$ cat config.mk
export PLATFORM = asap7
export DESIGN_NAME = fetch_exec_seq
export DESIGN_NICKNAME = d
export VERILOG_FILES = /design/src/rtl/nic8_ctrl_pkg.sv /design/src/rtl/mem_wait_timer.sv /design/src/rtl/fetch_exec_seq.sv
export SDC_FILE = /design/constraint.sdc
export NUM_CORES = 1
export LEC_CHECK = 0
export ABC_AREA = 0
export BUFFER_PORTS_ARGS = -buffer_cell BUFx4_ASAP7_75t_R
export CAP_MARGIN = 20
export CORE_AREA = 3 3 8.3 8.5
export CORNER = WC
export DETAILED_ROUTE_END_ITERATION = 6
export DIE_AREA = 0 0 11.3 11.5
export PLACE_DENSITY = 0.88
export SLEW_MARGIN = 5
export SYNTH_ARGS = -nofsm -noshare
export SYNTH_HDL_FRONTEND = slang
export SYNTH_SLANG_ARGS = --single-unit
$ cat constraint.sdc
# times in ps, capacitances in fF
create_clock -name clk -period 780 [get_ports clk]
set_input_delay 78 -clock clk [delete_from_list [all_inputs] [get_ports clk]]
set_output_delay 78 -clock clk [all_outputs]
set_load 0.5 [all_outputs]
$ cat src/rtl/nic8_ctrl_pkg.sv
// Shared control definitions for the NIC8 fetch/execute sequencer.
// State encoding, instruction field positions and decode helpers.
package nic8_ctrl_pkg;

  typedef enum logic [2:0] {
    RESET,
    FETCH,
    EXEC,
    PAUSE,
    HALT,
    FAULT
  } ctrlStateT;

  localparam logic [2:0] HALT_DEST  = 3'b111;
  localparam logic [2:0] IMM_SOURCE = 3'b000;

  localparam int FIELD_W  = 3;
  localparam int DEST_LSB = 4;
  localparam int SRC_LSB  = 0;

  function automatic logic isHaltInstr(
    input logic [7:0] ir
  );
    return ir[DEST_LSB +: FIELD_W] == HALT_DEST;
  endfunction

  function automatic logic isImmInstr(
    input logic [7:0] ir
  );
    return ir[SRC_LSB +: FIELD_W] == IMM_SOURCE;
  endfunction

endpackage

$ cat src/rtl/mem_wait_timer.sv
// Counts consecutive memory wait cycles and flags a timeout
// on the cycle that would exceed MAX_WAIT.
module mem_wait_timer #(
  parameter int MAX_WAIT = 7
) (
  input  logic clk,
  input  logic reset,
  input  logic clear,
  input  logic ready,
  output logic expired
);

  localparam logic [3:0] MAX_W = 4'(MAX_WAIT);

  logic [3:0] waitCnt;

  always_ff @(posedge clk) begin
    if (reset || clear || ready) begin
      waitCnt <= '0;
    end else if (waitCnt != MAX_W) begin
      waitCnt <= waitCnt + 4'd1;
    end
  end

  // Already waited MAX_WAIT cycles and still not ready.
  assign expired = !ready && (waitCnt == MAX_W);

endmodule

$ cat src/rtl/fetch_exec_seq.sv
// NIC8 fetch/execute sequencer with single-step and halt control.
// Define FETCH_EXEC_SEQ_WAIT_STATE_EN to honour memReady and timeout.
module fetch_exec_seq
  import nic8_ctrl_pkg::*;
#(
  parameter int MAX_WAIT = 7
) (
  input  logic        clk,
  input  logic        reset,
  input  logic [7:0]  ir,
  input  logic        memReady,
  input  logic        stepMode,
  input  logic        stepReq,
  output logic        fetchIR,
  output logic        incPC,
  output logic        execEnable,
  output logic        halted,
  output logic        fault,
  output logic [15:0] instrCount
);

  ctrlStateT state;
  ctrlStateT stateNext;

  logic rdy;
  logic retire;
  logic fetchI;
  logic incI;
  logic execI;
  logic haltI;
  logic haltOp;
  logic immOp;

  assign haltOp = isHaltInstr(ir);
  assign immOp  = isImmInstr(ir);

`ifdef FETCH_EXEC_SEQ_WAIT_STATE_EN
  logic waitActive;
  logic expired;
  logic faultI;
  logic timerClear;

  assign rdy = memReady;

  assign timerClear = !waitActive || (stateNext != state);

  mem_wait_timer #(
    .MAX_WAIT(MAX_WAIT)
  ) uTimer (
    .clk    (clk),
    .reset  (reset),
    .clear  (timerClear),
    .ready  (rdy),
    .expired(expired)
  );
`else
  logic unusedMem;

  assign rdy       = 1'b1;
  assign unusedMem = memReady;
`endif

  always_comb begin
    stateNext = state;
    fetchI    = 1'b0;
    incI      = 1'b0;
    execI     = 1'b0;
    haltI     = 1'b0;
    retire    = 1'b0;
`ifdef FETCH_EXEC_SEQ_WAIT_STATE_EN
    waitActive = 1'b0;
    faultI     = 1'b0;
`endif
    unique case (state)
      RESET: stateNext = FETCH;
      FETCH: begin
        fetchI = 1'b1;
`ifdef FETCH_EXEC_SEQ_WAIT_STATE_EN
        waitActive = 1'b1;
`endif
        if (rdy) begin
          incI      = 1'b1;
          stateNext = EXEC;
        end
`ifdef FETCH_EXEC_SEQ_WAIT_STATE_EN
        else if (expired) begin
          stateNext = FAULT;
        end
`endif
      end
      EXEC: begin
        if (haltOp) begin
          retire    = 1'b1;
          stateNext = HALT;
        end else if (immOp && !rdy) begin
`ifdef FETCH_EXEC_SEQ_WAIT_STATE_EN
          waitActive = 1'b1;
          if (expired) begin
            stateNext = FAULT;
          end
`endif
        end else begin
          execI     = 1'b1;
          incI      = immOp;
          retire    = 1'b1;
          stateNext = stepMode ? PAUSE : FETCH;
        end
      end
      PAUSE: begin
        if (stepReq) begin
          stateNext = FETCH;
        end
      end
      HALT: begin
        haltI = 1'b1;
        if (stepReq) begin
          stateNext = FETCH;
        end
      end
`ifdef FETCH_EXEC_SEQ_WAIT_STATE_EN
      FAULT: faultI = 1'b1;
`endif
      default: stateNext = RESET;
    endcase
  end

  always_ff @(posedge clk) begin
    if (reset) begin
      state <= RESET;
    end else begin
      state <= stateNext;
    end
  end

  always_ff @(posedge clk) begin
    if (reset) begin
      instrCount <= '0;
    end else if (retire) begin
      instrCount <= instrCount + 16'd1;
    end
  end

  // Strobes are suppressed while reset is held so no partial pulse escapes.
  assign fetchIR    = fetchI && !reset;
  assign incPC      = incI && !reset;
  assign execEnable = execI && !reset;
  assign halted     = haltI;

`ifdef FETCH_EXEC_SEQ_WAIT_STATE_EN
  assign fault = faultI;
`else
  assign fault = 1'b0;
`endif

endmodule
Word-level counts from Yosys, hierarchy flattened
Index checks and enable logic that the tools add are counted.

Equality and inequality tests: 6. Add/sub/neg operators: 1. Reduce and logical (&&, ||, !) cells: 7. Mux-type cells: 11.

Operator list (number): 16-bit by 1-bit adder with 16-bit output, second input constant (1); 3-bit one-hot mux with 4 select lines (1); 3-bit by 2-bit == test with 1-bit output, second input constant (2); 3-bit == test, second input constant (2); 3-bit zero test (2); 1-bit 2-to-1 mux (6); 3-bit 2-to-1 mux (2); 3-bit by 1-bit == test with 1-bit output, second input constant (1); 1-bit logical AND (3); 2-bit 2-to-1 mux (1); 2-bit by 1-bit inequality test with 1-bit output, second input constant (1); 1-bit one-hot mux with 2 select lines (1); 2-bit OR reduction (1); 1-bit zero test (1).

Logic and storage cells: 27. Bits in registers: 19.

Logic depth before layout (Yosys ltp)
Gate-level depths: netlist of run 1.

Depth in word-level cells: 4. Gate-level depth with buffers: 6. Mapped depth without buffers: 4.

Least setup slack after synthesis of run 1
OpenSTA, ideal clock, no wires.

Path type: register -> register. Start: register instrCount[3]. End: register instrCount[8]. Path buffers: 2. Period minus slack after synthesis: 374.3 ps. Stages on the path, launching flop included: 7. Arrival: 347.0 ps. Slack: 405.7 ps. Path through: DFFHQNx1 > OR4x1 > OR4x1 > BUFx6f > NOR3x1 > OA211x2 > BUFx3.

Word-level cells in the longest chain between the ends: 1.

RTL lines: start, declared (RTL line fetch_exec_seq.sv:19) `output logic [15:0] instrCount`; start signal, assigned (RTL line fetch_exec_seq.sv:139) `instrCount <= instrCount + 16'd1;`; 16-bit by 1-bit adder with 16-bit output (RTL line fetch_exec_seq.sv:139).

Every way passes these cells. A chain may end at the register's enable or synchronous reset.

Worst setup path in the final report of run 1
Start: register state[2]. End: output incPC.

Word-level cells in the longest chain between the ends: 3. Elaborated cells on any way between the ends: 4.

RTL lines: start, declared (RTL line fetch_exec_seq.sv:22) `ctrlStateT state;`; start signal, assigned (RTL line fetch_exec_seq.sv:131) `state <= stateNext;`; 3-bit by 2-bit == test with 1-bit output / 3-bit by 1-bit == test with 1-bit output (equally long branches) (RTL line fetch_exec_seq.sv:74) `unique case (state)`; 1-bit one-hot mux with 2 select lines (*) (RTL line fetch_exec_seq.sv:74); 1-bit logical AND (*) (RTL line fetch_exec_seq.sv:145) `assign incPC = incI && !reset;`; end, declared (RTL line fetch_exec_seq.sv:15) `output logic incPC,`.

Every way passes the cells marked *; elsewhere a longest branch is shown, timed or not.

==> impl_metrics.json, run 1 <==
{
  "ys_warn_count": 1,
  "die-area_um2": 130,
  "drive_gt1_share_pct": 36.1,
  "cts.clk_slew.worst_paths_ps": 46,
  "ant_nets": 0,
  "dpl_worst_slack_ps": 336,
  "status": "finished, final reports clean",
  "core_area_um2": 26.9,
  "layout_min_cycle_time_ps": 464,
  "worst-path-buf-inv": 2,
  "wirelength_m2_um": 117,
  "place_congestion": 0.477,
  "maxCapViolations": 0,
  "cts_root_buffer": "BUFx2",
  "setup_viol": 0,
  "fin_area_um2": 18.6,
  "drtIter0Drc": 33,
  "drtPass1Iterations": 2,
  "die_w_um": 11.3,
  "dp_hpwl_um": 276,
  "gr-total-overflow": 0,
  "cp-start-kind": "flop",
  "p_switching_w": 0.00000923,
  "internal-power_w": 0.0000303,
  "place_area_um2": 18.4,
  "clockBufferDepth": 2,
  "dieHeight_um": 11.5,
  "cp-startpoint": "state[2]",
  "critPathTopFamily": "simple AND/OR/NAND/NOR gates",
  "synth_cell_types": 26,
  "p_comb_share_pct": 13.6,
  "areaGrowthSynthToFinish_pct": 23.5,
  "n_antenna_cell": 0,
  "crit_path_end": "incPC",
  "grt_pass1_vias": 1077,
  "vias": 1094,
  "cp_max_fo": 6,
  "grt_usage_pct": 3.06,
  "grt_use_m4_pct": 2.34,
  "reg2regPathDepth": 4,
  "dp_cells": 181,
  "initial_core_util_pct": 56.2,
  "postSynthAreaPerCell_um2": 0.125,
  "use_m2_pct": 5.87,
  "synth_fp_nets": 134,
  "drt-total-wl_um": 327,
  "h-tree-depth": 1,
  "rsz0062_at_grt": "false",
  "setup-tns-final_ps": 0,
  "r2r_end": "instrCount[13]",
  "dr_wl_m4_um": 44,
  "postCtsHoldBufs": 0,
  "cp_slowest_cell": "DFFHQNx1",
  "relSlewSlack_pct": 18.4,
  "io_pins": 34,
  "postCtsSetupBuffers": 0,
  "cts-resized-gates": 0,
  "slowest_delay_ps": 108,
  "synth_seq_cells": 19,
  "grt_first_pass_wirelength_um": 517,
  "num_rows": 19,
  "power_density_nw_per_um2": 2130,
  "clock_latency_ps": 66,
  "ys_seq_area_share_pct": 36.7,
  "end_kind": "output pin",
  "power.leakage_nw": 275,
  "required_ps": 702,
  "r2r_slack_ps": 327,
  "worstPathCellList": "INVx1, OR3x1, OR3x1, OAI21x1, BUFx4",
  "critical_path.most_common_cell": "OR3x1",
  "gr-usage-m3_pct": 5.42,
  "clock-sinks": 19,
  "switching_share_pct": 23.2,
  "fin_ws_ps": 316,
  "irDropWorstVdd_mv": 1.34,
  "power_w": 0.0000398,
  "critical_path_class": "flop to output pin",
  "fmax_ghz": 2.15,
  "grt_max_degree": 21,
  "timing.final.crit_share_pct": 59.5,
  "worst_pin_slew_ps": 261,
  "drv_slew": 0,
  "worstPathArrival_ps": 386,
  "crit_cells": 5,
  "drcViolationCount": 0,
  "routedWlPerCell_um": 1.77,
  "p_seq_share_pct": 60.1,
  "netlist_area_um2": 15.1,
  "final_cells": 185,
  "via_per_inst": 5.91,
  "cts_tree": "done",
  "hold_viol_final": 0,
  "clkPwrFrac_pct": 26.3,
  "layout.nets": 161,
  "nFillCells": 136,
  "wl_m3_um": 143,
  "syn_inst": 121,
  "min_path_type": "primary input to flop",
  "cts_buffers": 3,
  "clock_skew_ps": 5.91,
  "portBuffers": 29,
  "top_usage_layer": "M2",
  "reg2reg_from": "instrCount[0]"
}
-- registers in the layout (all words and copies together) (netlist names) --
signal and flops:
instrCount 16, state 3
-- metrics by stage --
| stage | util [%] | hold slack [ps] |
|---|---|---|
| 2_1_floorplan | - | 84.1 |
| 3_3_place_gp | 68.3 | 89.3 |
| 3_5_place_dp | 68.3 | 89.7 |
| 4_1_cts | 69.4 | 43.8 |
| 5_1_grt | 69.4 | 43.5 |
| 6_report | 69.4 | 46.1 |
-- cells in the final DEF (no fill, tap or decap), types with 4 or more instances in the layout --
cell and instances:
AND2x2 4, AND3x1 4, BUFx2 4, BUFx4 29, DFFHQNx1 19, INVx1 23, NOR3x1 6, OAI21x1 10
OR2x2 5, OR3x1 12, OR4x1 6, OR5x1 4
-- logic make-up after synthesis --
kind of cell	share of synthesized area, %
buffers and inverters	12.1
other	0.290
AO/OA/AOI/OAI	15.4
XOR/XNOR	3.19
flip-flops	36.7
AND/OR/NAND/NOR	32.3
-- worst min-delay path by stage --
stage / depth (start not counted) / startpoint / end / slack [ps]
after detailed placement: 1 / instrCount[9] / instrCount[9] / 90
after global routing: 2 / reset / instrCount[14] / 43
final: 2 / reset / state[2] / 46
after CTS: 2 / reset / state[2] / 44
after global placement: 1 / instrCount[9] / instrCount[9] / 89
after floorplan: 1 / instrCount[9] / instrCount[9] / 84
-- cells in the mapped netlist (all sizes together) --
library cell	instances	area (um^2)
INV	23	1.01
DFFHQN	19	5.54
OR3	12	1.05
OAI21	10	1.17
AND3	7	0.656
BUF	7	0.816
NOR3	6	0.962
OR4	6	0.612
OR2	5	0.437
AND2	4	0.350
OR5	4	0.467
XNOR2	3	0.481
AO21	2	0.175
AOI21	2	0.233
NAND2	2	0.175
NOR2	2	0.175
OA211	2	0.233
OA21	2	0.204
AOI211	1	0.175
OA33	1	0.146
TIELO	1	0.0437
-- cell type report --
cell class	instances	area, um^2	share of cell area (%)
inverter	23	1.01	5.39
tie	1	0.0437	0.235
timing repair buffer	29	2.96	15.9
tap	38	1.11	5.94
multi-input combinational	71	7.70	41.3
clock buffer	4	0.292	1.56
sequential	19	5.54	29.7
-- routing by layer --
layer	up-vias	share of wire, %
M3	47	44
M7	-	0
M6	0	0
M5	0	6.4
M4	14	13
M2	576	36
M1	457	-
-- power groups by stage --
stage,registers (W),logic (W),clock network (W)
CTS,0.0000239,0.00000545,0.0000107
finish,0.0000239,0.00000540,0.0000105
global placement,0.0000249,0.00000540,0
global route,0.0000239,0.00000571,0.0000115
detailed placement,0.0000249,0.00000543,0
floorplan,0.0000248,0.00000366,0
(Power assumes the default switching activity.)
==> inputs of run 2 (changes only) <==
ABC_AREA = 1   (was 0)
CORE_AREA = 3 3 8.8 9   (was 3 3 8.3 8.5)
DIE_AREA = 0 0 11.8 12   (was 0 0 11.3 11.5)
PLACE_DENSITY = 0.82   (was 0.88)
clock period = 450 ps   (was 780 ps; I/O delays follow)
==> run 2 against run 1 <==
  * First-iteration DRC count fell by 58%
  * Core utilization shrank 4.4 points
  * Final cell count is 13% higher
  * Area after synthesis is 11% higher
  * Sequential share of layout area down 3.4 points
  * Setup slack worse by 300 ps
  * Register-to-register slack worse by 240 ps
  * Via count grew 2.5%
  * Final area increased by 13%
  * Die area increased by 9.0%
  * Combinational power increased to 2.7 times the previous value
  * Critical path type unchanged
  * Highest routed layer unchanged
==> impl_metrics.json, run 2 <==
{
  "relSlewSlack_pct": 72.1,
  "drt-total-wl_um": 329,
  "drv_slew": 0,
  "num_rows": 21,
  "grt_first_pass_wirelength_um": 534,
  "cts_tree": "done",
  "core_area_um2": 32.5,
  "grt_pass1_vias": 1137,
  "maxCapViolations": 0,
  "internal-power_w": 0.0000549,
  "critical_path_class": "flop to output pin",
  "critPathTopFamily": "simple AND/OR/NAND/NOR gates",
  "dr_wl_m4_um": 48,
  "die-area_um2": 142,
  "synthFlopType": "DFFHQNx1",
  "synth_fp_nets": 149,
  "syn_inst": 136,
  "drcViolationCount": 0,
  "yosysMostFrequentCell": "INVx1",
  "worstPathArrival_ps": 386,
  "cp-startpoint": "state[1]",
  "wirelength_m2_um": 97,
  "ys_warn_count": 1,
  "ant_nets": 0,
  "top_register": "instrCount",
  "slowest_delay_ps": 107,
  "via_per_inst": 5.36,
  "irDropWorstVdd_mv": 2.60,
  "p_switching_w": 0.0000205,
  "p_seq_share_pct": 55.4,
  "layout_min_cycle_time_ps": 431,
  "min_path_type": "primary input to flop",
  "clock-sinks": 19,
  "dieHeight_um": 12,
  "crit_path_end": "incPC",
  "synth_seq_cells": 19,
  "clockBufferDepth": 2,
  "setup-tns-final_ps": 0,
  "reg2regPathDepth": 7,
  "grt_usage_pct": 2.92,
  "clkPwrFrac_pct": 25.3,
  "setup_viol": 0,
  "portBuffers": 29,
  "die_w_um": 11.8,
  "switching_share_pct": 27.0,
  "r2r_slack_ps": 90,
  "worst_pin_slew_ps": 89.3,
  "cts_root_buffer": "BUFx2",
  "rsz0062_at_grt": "false",
  "gr-total-overflow": 0,
  "dp_hpwl_um": 287,
  "synth_cell_types": 28,
  "power_density_nw_per_um2": 3590,
  "p_comb_share_pct": 19.4,
  "initial_core_util_pct": 51.9,
  "cts.clk_slew.worst_paths_ps": 51,
  "mostFrequentLayoutCell": "BUFx4",
  "power.leakage_nw": 299,
  "netlist_area_um2": 16.8,
  "ys_seq_area_share_pct": 32.9,
  "drtIter0Drc": 14,
  "final_cell_mix": "29 x BUFx4, 20 x INVx1, 19 x DFFHQNx1, 14 x NOR2x1, 10 x NAND2x1",
  "dpl_worst_slack_ps": 83.6,
  "grt_max_degree": 12,
  "h-tree-depth": 1,
  "fin_ws_ps": 18.6,
  "place_congestion": 0.473,
  "timing.final.crit_share_pct": 95.9,
  "clock_latency_ps": 67,
  "cp-start-kind": "flop",
  "largest_register_ffs": 16,
  "fmax_ghz": 2.32,
  "end_kind": "output pin",
  "drtPass1Iterations": 2,
  "status": "finished, final reports clean",
  "cts_buffers": 3,
  "drive_gt1_share_pct": 43.1,
  "reg2reg_from": "state[1]",
  "layout.nets": 181,
  "clock_skew_ps": 5.53,
  "synth_top_cells_by_area": "DFFHQNx1 33%, NOR2x1 7.8%, NOR2x2 6.1%",
  "routedWlPerCell_um": 1.57,
  "highest_layer": "M5",
  "vias": 1121,
  "synth_commonest_cells": "20 x INVx1, 19 x DFFHQNx1, 15 x NOR2x1",
  "cp_max_fo": 4,
  "wl_m3_um": 162,
  "crit_cells": 6,
  "hold_viol_final": 0,
  "reg_top3": "instrCount x16, state x3",
  "io_pins": 34,
  "n_antenna_cell": 0,
  "cp_slowest_cell": "DFFHQNx1",
  "postSynthAreaPerCell_um2": 0.124,
  "yosysTopAreaCell": "DFFHQNx1",
  "synth_top_area_share_pct": 32.9,
  "areaGrowthSynthToFinish_pct": 25.2,
  "r2r_end": "instrCount[11]",
  "async_flop_share_pct": 0,
  "required_ps": 405,
  "worst-path-buf-inv": 2,
  "worstPathCellList": "INVx2, NAND3x2, NOR2x2, AND2x2, AO21x1, BUFx4"
}
==> run 2: cell families (layout without fill, tap and decap cells) <==
kind of cell | Yosys count | after routing | share of synthesized area, %
compound gates | 26 | 26 | 17.5
buf+inv | 34 | 65 | 11.9
flops | 19 | 19 | 32.9
simple gates | 56 | 56 | 37.4
other cells | 1 | 1 | 0.260
==> run 2: final cells by class <==
class	count	area (um^2)
multi-input cells	82	9.30
fillers	181	11.4
flip-flops and latches	19	5.54
inverters	28	1.43
well taps	42	1.22
clock buffers	4	0.292
repair buffers	33	3.25
tie cells	1	0.0437
==> run 2: what timing repair did <==
action,4_1_cts,5_1_grt
endpoints found under the hold margin,0,0
setup buffers,1,2
hold buffers,0,0
resized for setup,0,1
gates cloned,0,0
setup endpoints to repair,1,1
pin swaps,0,1
==> run 2: worst min path at each step <==
stage	startpoint	to	slack [ps]	cells past startpoint
floorplan	stepReq	state[1]	73	2
global placement	reset	state[0]	91	2
detailed placement	reset	state[2]	92	2
CTS	reset	state[2]	8	2
global route	reset	state[2]	8	2
finish	reset	state[2]	11	2
==> run 2: metrics by stage <==
step | cell area [um^2] | util (%) | hold slack [ps] | instances | power [W]
finish | 21.1 | 65.0 | 10.6 | 209 | 0.0000757
global placement | 20.5 | 63.2 | 91.4 | 202 | 0.0000568
global route | 21.1 | 65.0 | 8.29 | 209 | 0.0000778
floorplan | 16.8 | - | 73.2 | 136 | 0.0000530
CTS | 20.9 | 64.3 | 8.08 | 207 | 0.0000751
detailed placement | 20.5 | 63.2 | 91.9 | 202 | 0.0000572
==> run 2: metal layers <==
layer	track usage, %	vias up
M3	5.72	46
M4	2.53	20
M5	1.25	0
M1	-	475
M6	0	0
M7	0	-
M2	4.90	580
==> run 2: power by group through the flow <==
stage                clock, W  combinational [W]  sequential [W]
finish              0.0000191          0.0000146       0.0000419
global route        0.0000203          0.0000155       0.0000420
CTS                 0.0000192          0.0000139       0.0000419
detailed placement          0          0.0000132       0.0000439
global placement            0          0.0000130       0.0000438
floorplan                   0         0.00000925       0.0000437
==> inputs of run 3 (changes only) <==
BUFFER_PORTS_ARGS = unset   (was -buffer_cell BUFx4_ASAP7_75t_R)
CORE_AREA = 3 3 8.3 8.5   (was 3 3 8.8 9)
CTS_BUF_LIST = BUFx8_ASAP7_75t_R   (was unset)
DIE_AREA = 0 0 11.3 11.5   (was 0 0 11.8 12)
DONT_BUFFER_PORTS = 1   (was unset)
PLACE_DENSITY = 0.83   (was 0.82)
==> run 3 against run 2 <==
  * Sequential power increased by 2%
  * Register-to-register slack better by 7 ps
  * Fmax up 8.5%
  * Non-clock buffer count fell by 31
  * Final cell count fell by 17%
  * First-iteration DRC count grew to 3.1 times the previous value
  * Critical endpoint unchanged
  * Largest power group unchanged
==> impl_metrics.json, run 3 (synthesized netlist as in run 2, its figures left out) <==
{
  "status": "finished, final reports clean",
  "layout_min_cycle_time_ps": 397,
  "power_density_nw_per_um2": 4600,
  "mostFrequentLayoutCell": "INVx1",
  "dieHeight_um": 11.5,
  "setup_viol": 0,
  "n_antenna_cell": 0,
  "die-area_um2": 130,
  "layout.nets": 150,
  "drv_slew": 0,
  "fin_area_um2": 18.1,
  "place_congestion": 0.460,
  "ant_nets": 0,
  "final_cell_mix": "20 x INVx1, 19 x DFFHQNx1, 15 x NOR2x1, 10 x NAND2x1",
  "portBuffers": 0,
  "cts_buffers": 3,
  "gr-total-overflow": 0,
  "via_per_inst": 5.82,
  "relSlewSlack_pct": 45.1,
  "min_path_type": "primary input to flop",
  "irDropWorstVdd_mv": 2.47,
  "clock_skew_ps": 3.00,
  "worst_pin_slew_ps": 176,
  "wl_m3_um": 136,
  "top_register": "instrCount",
  "h-tree-depth": 1,
  "num_rows": 19,
  "reg2reg_from": "instrCount[4]",
  "r2r_end": "instrCount[14]",
  "worstPathCellList": "NAND3x2, NOR2x1, AND2x2, AO21x1",
  "fmax_ghz": 2.52,
  "gr-usage-m3_pct": 5.42,
  "core_area_um2": 26.9,
  "maxCapViolations": 0,
  "fin_ws_ps": 52.6,
  "wirelength_m2_um": 91,
  "setup-tns-final_ps": 0,
  "worst-path-buf-inv": 0,
  "place_area_um2": 17.4,
  "worstPathArrival_ps": 352,
  "drtIter0Drc": 43,
  "required_ps": 405,
  "grt_usage_pct": 2.91,
  "cp-startpoint": "state[0]",
  "vias": 1013,
  "rsz0062_at_grt": "false",
  "initial_core_util_pct": 62.7,
  "r2r_slack_ps": 97,
  "cts-resized-gates": 0,
  "routedWlPerCell_um": 1.78,
  "io_pins": 34,
  "grt_first_pass_wirelength_um": 477,
  "grt_max_degree": 12,
  "use_m2_pct": 4.69,
  "cts_tree": "done",
  "end_kind": "output pin",
  "cts_root_buffer": "BUFx8",
  "cp_max_fo": 5,
  "largest_register_ffs": 16,
  "dp_cells": 168,
  "clock_latency_ps": 63,
  "timing.final.crit_share_pct": 88.3,
  "crit_cells": 4,
  "reg2regPathDepth": 8,
  "grt_pass1_vias": 972,
  "clockBufferDepth": 2,
  "dp_hpwl_um": 265,
  "critPathTopFamily": "simple AND/OR/NAND/NOR gates",
  "reg_top3": "instrCount x16, state x3",
  "top_usage_layer": "M3",
  "drt-total-wl_um": 309,
  "power.leakage_nw": 207,
  "hold-worst-slack_ps": 6.18,
  "grt_use_m4_pct": 2.93,
  "drcViolationCount": 0,
  "drive_gt1_share_pct": 29.4,
  "final_cells": 174,
  "die_w_um": 11.3,
  "areaGrowthSynthToFinish_pct": 7.45,
  "critical_path_class": "flop to output pin",
  "crit_path_end": "incPC",
  "cts.clk_slew.worst_paths_ps": 22,
  "drtPass1Iterations": 4,
  "clock-sinks": 19,
  "cp-start-kind": "flop",
  "dpl_worst_slack_ps": 93.1,
  "slowest_delay_ps": 108,
  "cp_slowest_cell": "DFFHQNx1",
  "hold_viol_final": 0,
  "dr_wl_m4_um": 56
}
run 3: how the worst min path moves through the flow:
stage                        from  endpoint  slack [ps]  depth (start not counted)
after global routing      stepReq  state[1]           6                          2
after floorplan           stepReq  state[1]          73                          2
after CTS                 stepReq  state[1]           6                          2
after detailed placement    reset  state[0]          39                          1
after global placement      reset  state[0]          39                          1
final                     stepReq  state[1]           6                          2
run 3: where the power goes:
part | internal [W] | switching [W] | total [W]
logic | 0.00000376 | 0.00000578 | 0.00000969
registers | 0.0000411 | 0.00000143 | 0.0000426
clock network | 0.0000182 | 0.0000127 | 0.0000309
total | 0.0000630 | 0.0000199 | 0.0000831
run 3: through the flow:
| stage | utilization (%) | power [W] |
|---|---|---|
| 4_1_cts | 67.3 | 0.0000838 |
| 5_1_grt | 67.3 | 0.0000854 |
| 2_1_floorplan | - | 0.0000530 |
| 3_3_place_gp | 64.6 | 0.0000530 |
| 6_report | 67.3 | 0.0000831 |
| 3_5_place_dp | 64.6 | 0.0000531 |
run 3: cell type report:
class / instances / area (um^2)
clock buffer: 3 / 0.525
multi-input combinational: 82 / 9.24
timing repair buffer: 2 / 0.146
inverter: 28 / 1.43
clock inverter: 1 / 0.0583
sequential: 19 / 5.54
tie: 1 / 0.0437
fill: 137 / 8.78
tap: 38 / 1.11
run 3: repair_timing:
action	CTS	global route
setup buffers	0	0
endpoints found under the hold margin	8	0
hold buffers	2	0
run 3: routing by layer:
metal / vias up / part of all wire (%)
M6: 0 / 0
M7: - / 0
M4: 23 / 18
M5: 0 / 7.8
M2: 526 / 29
M1: 413 / -
M3: 51 / 44
